===== config.mk =====
export PLATFORM = ihp-sg13g2
export DESIGN_NAME = seg_disp_arbiter
export DESIGN_NICKNAME = d
export VERILOG_FILES = /design/src/rtl/seg_disp_pkg.sv /design/src/rtl/seg_disp_arbiter_rr_pick.sv /design/src/rtl/seg_disp_arbiter.sv
export SDC_FILE = /design/constraint.sdc
export NUM_CORES = 1
export LEC_CHECK = 0
export BUFFER_PORTS_ARGS = -buffer_cell sg13g2_buf_2
export CORE_MARGIN = 25
export CORE_UTILIZATION = 25
export DETAILED_ROUTE_END_ITERATION = 16
export SLEW_MARGIN = 5
export SYNTH_ARGS = -nofsm -noshare
export SYNTH_HDL_FRONTEND = slang
export SYNTH_HIERARCHICAL = 1
export SYNTH_SLANG_ARGS = --single-unit

===== constraint.sdc =====
create_clock -name clk -period 1.9 [get_ports clk]
set_input_delay 0.475 -clock clk [delete_from_list [all_inputs] [get_ports clk]]
set_output_delay 0.475 -clock clk [all_outputs]
set_load 0.1 [all_outputs]

===== src/rtl/seg_disp_pkg.sv =====
// Shared constants and types for the 7-segment display arbiter.
package seg_disp_pkg;

   // Display geometry: four hex digits of four bits each.
   localparam int DIGIT_W     = 4;
   localparam int DISP_DIGITS = 4;

   // System clock rate and the default one-second hold window.
   localparam int CLK_HZ  = 20_000_000;
   localparam int HOLD_1S = CLK_HZ;

   // Arbiter FSM: IDLE waits for a request, SHOW runs a hold window.
   typedef enum logic [0:0] {
      IDLE = 1'b0,
      SHOW = 1'b1
   } disp_arb_state_t;

   // Circular increment used to advance the round-robin pointer.
   function automatic int wrap_inc(input int val, input int modulus);
      return (val + 1) % modulus;
   endfunction

endpackage


===== src/rtl/seg_disp_arbiter_rr_pick.sv =====
// Combinational circular priority picker: the first asserted request at or
// after ptr wins, wrapping around past N-1 back to 0.
module rr_pick #(
   parameter int N     = 4,
   parameter int IDX_W = $clog2(N)
) (
   input  logic [N-1:0]     req,
   input  logic [IDX_W-1:0] ptr,
   output logic [N-1:0]     grant,
   output logic [IDX_W-1:0] index,
   output logic             any
);

   // Scan N positions starting at ptr and keep the first hit.
   always_comb begin
      int cand;
      cand  = 0;
      grant = '0;
      index = '0;
      any   = 1'b0;
      for (int off = 0; off < N; off++) begin
         cand = (int'(ptr) + off) % N;
         if (!any && req[cand[IDX_W-1:0]]) begin
            any                      = 1'b1;
            index                    = cand[IDX_W-1:0];
            grant[cand[IDX_W-1:0]]   = 1'b1;
         end
      end
   end

endmodule


===== src/rtl/seg_disp_arbiter.sv =====
// Shares one 4-digit hex display between NUM_REQ sources. Round-robin
// arbitration grants one source at a time; the winning word is latched and
// held for HOLD_CYCLES clocks. A debug force mode shows one source live and
// freezes arbitration while active.
module seg_disp_arbiter
   import seg_disp_pkg::*;
#(
   parameter int NUM_REQ     = 4,
   parameter int DATA_W      = DIGIT_W * DISP_DIGITS,
   parameter int HOLD_CYCLES = HOLD_1S,
   localparam int IDX_W      = $clog2(NUM_REQ),
   localparam int CNT_W      = $clog2(HOLD_CYCLES + 1)
) (
   input  logic                      clk,
   input  logic                      rst_n,
   input  logic [NUM_REQ-1:0]        req,
   input  logic [NUM_REQ*DATA_W-1:0] req_data,
   input  logic                      force_en,
   input  logic [IDX_W-1:0]          force_sel,
   output logic [NUM_REQ-1:0]        ack,
   output logic [DATA_W-1:0]         disp_data,
   output logic [IDX_W-1:0]          disp_src,
   output logic                      disp_busy
);

   // Final count value of a hold window.
   localparam logic [CNT_W-1:0] LAST_CNT = CNT_W'(HOLD_CYCLES - 1);

   disp_arb_state_t      state_q, state_d;
   logic [IDX_W-1:0]     rr_ptr_q, rr_ptr_d;
   logic [CNT_W-1:0]     hold_cnt_q, hold_cnt_d;
   logic [DATA_W-1:0]    disp_data_q, disp_data_d;
   logic [IDX_W-1:0]     disp_src_q, disp_src_d;
   logic                 disp_busy_q, disp_busy_d;
   logic [NUM_REQ-1:0]   ack_q, ack_d;

   logic [DATA_W-1:0]    words [NUM_REQ];
   logic [NUM_REQ-1:0]   pick_grant;
   logic [IDX_W-1:0]     pick_idx;
   logic                 pick_any;
   logic [IDX_W-1:0]     force_idx;
   logic                 window_open;
   logic                 do_grant;

   // Unpack the flat source bus into one word per requester.
   generate
      for (genvar gi = 0; gi < NUM_REQ; gi++) begin : g_words
         assign words[gi] = req_data[gi*DATA_W +: DATA_W];
      end
   endgenerate

   rr_pick #(
      .N     (NUM_REQ),
      .IDX_W (IDX_W)
   ) u_pick (
      .req   (req),
      .ptr   (rr_ptr_q),
      .grant (pick_grant),
      .index (pick_idx),
      .any   (pick_any)
   );

   // Out-of-range debug selects fall back to source 0.
   assign force_idx = (int'(force_sel) >= NUM_REQ) ? '0 : force_sel;

   // A grant may land when idle, or on the last cycle of a running window so
   // back-to-back grants leave no gap on the display.
   assign window_open = (state_q == IDLE) || (hold_cnt_q == LAST_CNT);
   assign do_grant    = !force_en && pick_any && window_open;

   // Next-state logic for the FSM, counter, pointer and output registers.
   always_comb begin
      state_d     = state_q;
      rr_ptr_d    = rr_ptr_q;
      hold_cnt_d  = hold_cnt_q;
      disp_data_d = disp_data_q;
      disp_src_d  = disp_src_q;
      disp_busy_d = disp_busy_q;
      ack_d       = '0;

      if (force_en) begin
         // Live debug view; everything else stays frozen.
         disp_data_d = words[force_idx];
         disp_src_d  = force_idx;
      end else if (do_grant) begin
         disp_data_d = words[pick_idx];
         disp_src_d  = pick_idx;
         ack_d       = pick_grant;
         rr_ptr_d    = IDX_W'(wrap_inc(int'(pick_idx), NUM_REQ));
         hold_cnt_d  = '0;
         disp_busy_d = 1'b1;
         state_d     = SHOW;
      end else if (state_q == SHOW) begin
         if (hold_cnt_q == LAST_CNT) begin
            // Window over with nobody waiting: keep the word, drop busy.
            state_d     = IDLE;
            disp_busy_d = 1'b0;
            hold_cnt_d  = '0;
         end else begin
            hold_cnt_d = hold_cnt_q + CNT_W'(1);
         end
      end
   end

   // State and output registers; reset aborts any window without an ack.
   always_ff @(posedge clk or negedge rst_n) begin
      if (!rst_n) begin
         state_q     <= IDLE;
         rr_ptr_q    <= '0;
         hold_cnt_q  <= '0;
         disp_data_q <= '0;
         disp_src_q  <= '0;
         disp_busy_q <= 1'b0;
         ack_q       <= '0;
      end else begin
         state_q     <= state_d;
         rr_ptr_q    <= rr_ptr_d;
         hold_cnt_q  <= hold_cnt_d;
         disp_data_q <= disp_data_d;
         disp_src_q  <= disp_src_d;
         disp_busy_q <= disp_busy_d;
         ack_q       <= ack_d;
      end
   end

   assign ack       = ack_q;
   assign disp_data = disp_data_q;
   assign disp_src  = disp_src_q;
   assign disp_busy = disp_busy_q;

endmodule


==> impl_metrics.tcl <==
set metrics [dict create \
    status "completed" \
    grt_pass1_wl_um 24510 \
    h-tree-depth 3 \
    route.detailed.drc 0 \
    whs_ns 0.3110 \
    taps 0 \
    hold_class "reg2reg" \
    layout.cells.non_filler 545 \
    first_global_vias 3750 \
    num_io_pins 96 \
    synthCells 424 \
    setup_violations 0 \
    area_growth_pct 15.91 \
    max_freq_mhz 605.2 \
    layout_common_cells "106 x buf_2, 51 x dfrbpq_1, 46 x nand3_1, 43 x buf_1, 36 x nand4_1" \
    vias_per_cell 6.417 \
    skew_ns 0.005130 \
    dp_hpwl_um 13360 \
    die_area_um2 47410 \
    synthTopCellsByArea "dfrbpq_1 36%, mux4_1 17%, nand3_1 5.9%, nand4_1 5.6%, nand2_1 3.3%" \
    synth_compound_area_share_pct 7.399 \
    cp_top_family "buffers and inverters" \
    postRouteAntennaNets 0 \
    cts_buffer_depth 2 \
    die_h_um 217.7 \
    synth_nets 497 \
    hold_depth 2 \
    rows 43 \
    final_hold_viol_count 0 \
    tns_ns 0 \
    post-cts-setup-buffer-count 0 \
    drt_iter0_drc 228 \
    routed_wl_um 15810 \
    slew_headroom_pct 84.78 \
    cp.required_ns 1.96 \
    cts_buffers 9 \
    ys_types 36 \
    final_layout_size_suffix_gt1_share_pct 22.94 \
    grt_setup_unrepaired "false" \
    critical-path-max-stage-delay_ns 0.20 \
    p_int_uw 2370 \
    power_uw 3167 \
    path_depth 12 \
    end_kind "register" \
    critical_path.cell_chain "buf_2, inv_2, a21o_1, a221oi_1, buf_2, buf_2, buf_1, buf_1, inv_1, nor2_1, o21ai_1, nand3_1" \
    seqPwrFrac_pct 54.3 \
    setup_ws_ns 0.2477 \
    powerDensity_nw_per_um2 388.4 \
    yosysSeqAreaShare_pct 35.52 \
    vias 3497 \
    period_share_pct 86.96 \
    critPathMaxFanout 8 \
    initial_utilization_pct 25.91 \
    swShare_pct 25.12 \
    cp_num_buf_inv 7 \
    slowest_stage "buf_1" \
    fillers 1827 \
    die_w_um 217.7 \
    p_comb_share_pct 26.3 \
    synth_area_leader_cell "dfrbpq_1" \
    tightestPinTransition_ns 0.3816 \
    layout_commonest_cell "buf_2" \
    synthSimpleGateAreaFrac_pct 28.66 \
    dr.pass1.iters 4 \
    core_um2 27150 \
    cts_sinks 51 \
    root_buffer "buf_8" \
    synth_ff_type "dfrbpq_1" \
    grt-ovfl-total 0 \
    critPathArrivalTime_ns 1.71 \
    drv_fanout 0 \
    grt.total_usage_pct 4.453 \
    wl_per_cell_um 29.01 \
    placed_cells 531 \
    synth_comb_area_leader "simple AND/OR/NAND/NOR gates" \
    register_area_um2 2498 \
    synth.top_cell.area_share_pct 35.52 \
    tritoncts "built" \
    drv_cap 0 \
    numPortBuffers 95 \
    syn_area_per_cell_um2 16.59 \
    path_clk_slew_ns 0.03 \
    slew_viol_final 0 \
    multi_input_area_um2 3966 \
    power.net_switching_uw 795.6 \
    ys_warn_count 4 \
    postCtsResizedCells 0 \
    antenna_found_initial 0 \
    synthXorXnorAreaFrac_pct 2.476 \
    synth_area_um2 7034 \
    p_clk_share_pct 19.5 \
    ctsHoldBuffers 0 \
    antennaDiodeCount 0 \
    gp_congestion 0.5618 \
    criticalPathCategory "in2reg" \
    grt_max_degree 9 \
    clk_latency_ns 0.18 \
    cellLeakagePower_uw 1.225 \
    ir_worst_vdd_v 0.005136 \
    finalCriticalPeriod_ns 1.652 \
    cp-start-kind "input pin" \
    crit_top_cell "buf_2" \
    synth.mux.area_fraction_pct 17.85 \
    r2r_cells 12 \
    pre_cts_ws_ns 0.06513 \
    nets 615 \
    ys_ff_latch 51 \
]
[synth_stat cells, drive strengths merged, types with 7 or more instances]
cell type / instances
a21oi: 12
a22oi: 8
and2: 21
buf: 45
dfrbpq: 51
inv: 19
mux4: 32
nand2: 33
nand3: 46
nand4: 36
nor2: 26
nor2b: 8
nor3: 7
o21ai: 25
or4: 7
xor2: 9
[per-stage QoR]
stage	area, um2	utilization, %
floorplan	7034	-
global placement	7907	29.12
detailed placement	7914	29.15
CTS	8154	30.03
global route	8154	30.03
finish	8154	30.03
[worst paths after layout]
path,start,endpoint,slack (ns)
setup / recovery,req[1],disp_src[0],0.25
hold / removal,disp_busy,disp_busy,0.31
setup reg to reg,rr_ptr_q[0],disp_src[0],0.30
hold reg to reg,disp_busy,disp_busy,0.31
max in group asynchronous,rst_n,rr_ptr_q[1],0.93
min in group asynchronous,rst_n,hold_cnt_q[9],0.52
[cells by family (layout without fill, tap and decap cells)]
group           count (synthesis)  after routing
simple gates                  211            211
buf+inv                        64            185
compound gates                 52             52
flops                          51             51
mux                            34             34
xor+xnor                       12             12
[worst min-delay path, delay by kind of cell (launching register included)]
family / cells / cell delay (ns)
buffers and inverters: 1 / 0.04
DFF: 1 / 0.18
AOI/OAI and AO/OA: 1 / 0.06
[final cells by class]
class                   instances  share of cell area, %
repair buffers                152                  16.49
clock inverters                 5                 0.3338
inverters                      19                  1.291
flip-flops and latches         51                  30.64
clock buffers                   9                  2.603
multi-input cells             309                  48.64
[state kept, by name (all words and copies together) (netlist names)]
| signal | flops |
|---|---|
| disp_busy | 1 |
| ack | 4 |
| disp_data | 16 |
| disp_src | 2 |
| hold_cnt_q | 25 |
| rr_ptr_q | 2 |
| state_q | 1 |
[power groups by stage]
stage / Combinational (uW) / Sequential [uW] / Clock (uW)
global route: 897 / 1740 / 666
finish: 832 / 1720 / 616
global placement: 828 / 1730 / 0
CTS: 839 / 1720 / 629
floorplan: 503 / 1870 / 0
detailed placement: 839 / 1730 / 0
[routing by layer]
metal   part of all wire, %  GRT usage, %  vias to the layer above  wire, um
Metal5                    0             0                        -         0
Metal3                   50         7.959                       37      7913
Metal1                    -             -                     1873         -
Metal4                  1.2             0                        0       183
Metal2                   49         10.04                     1587      7714
Note: power is estimated with default switching activity, not from simulation.
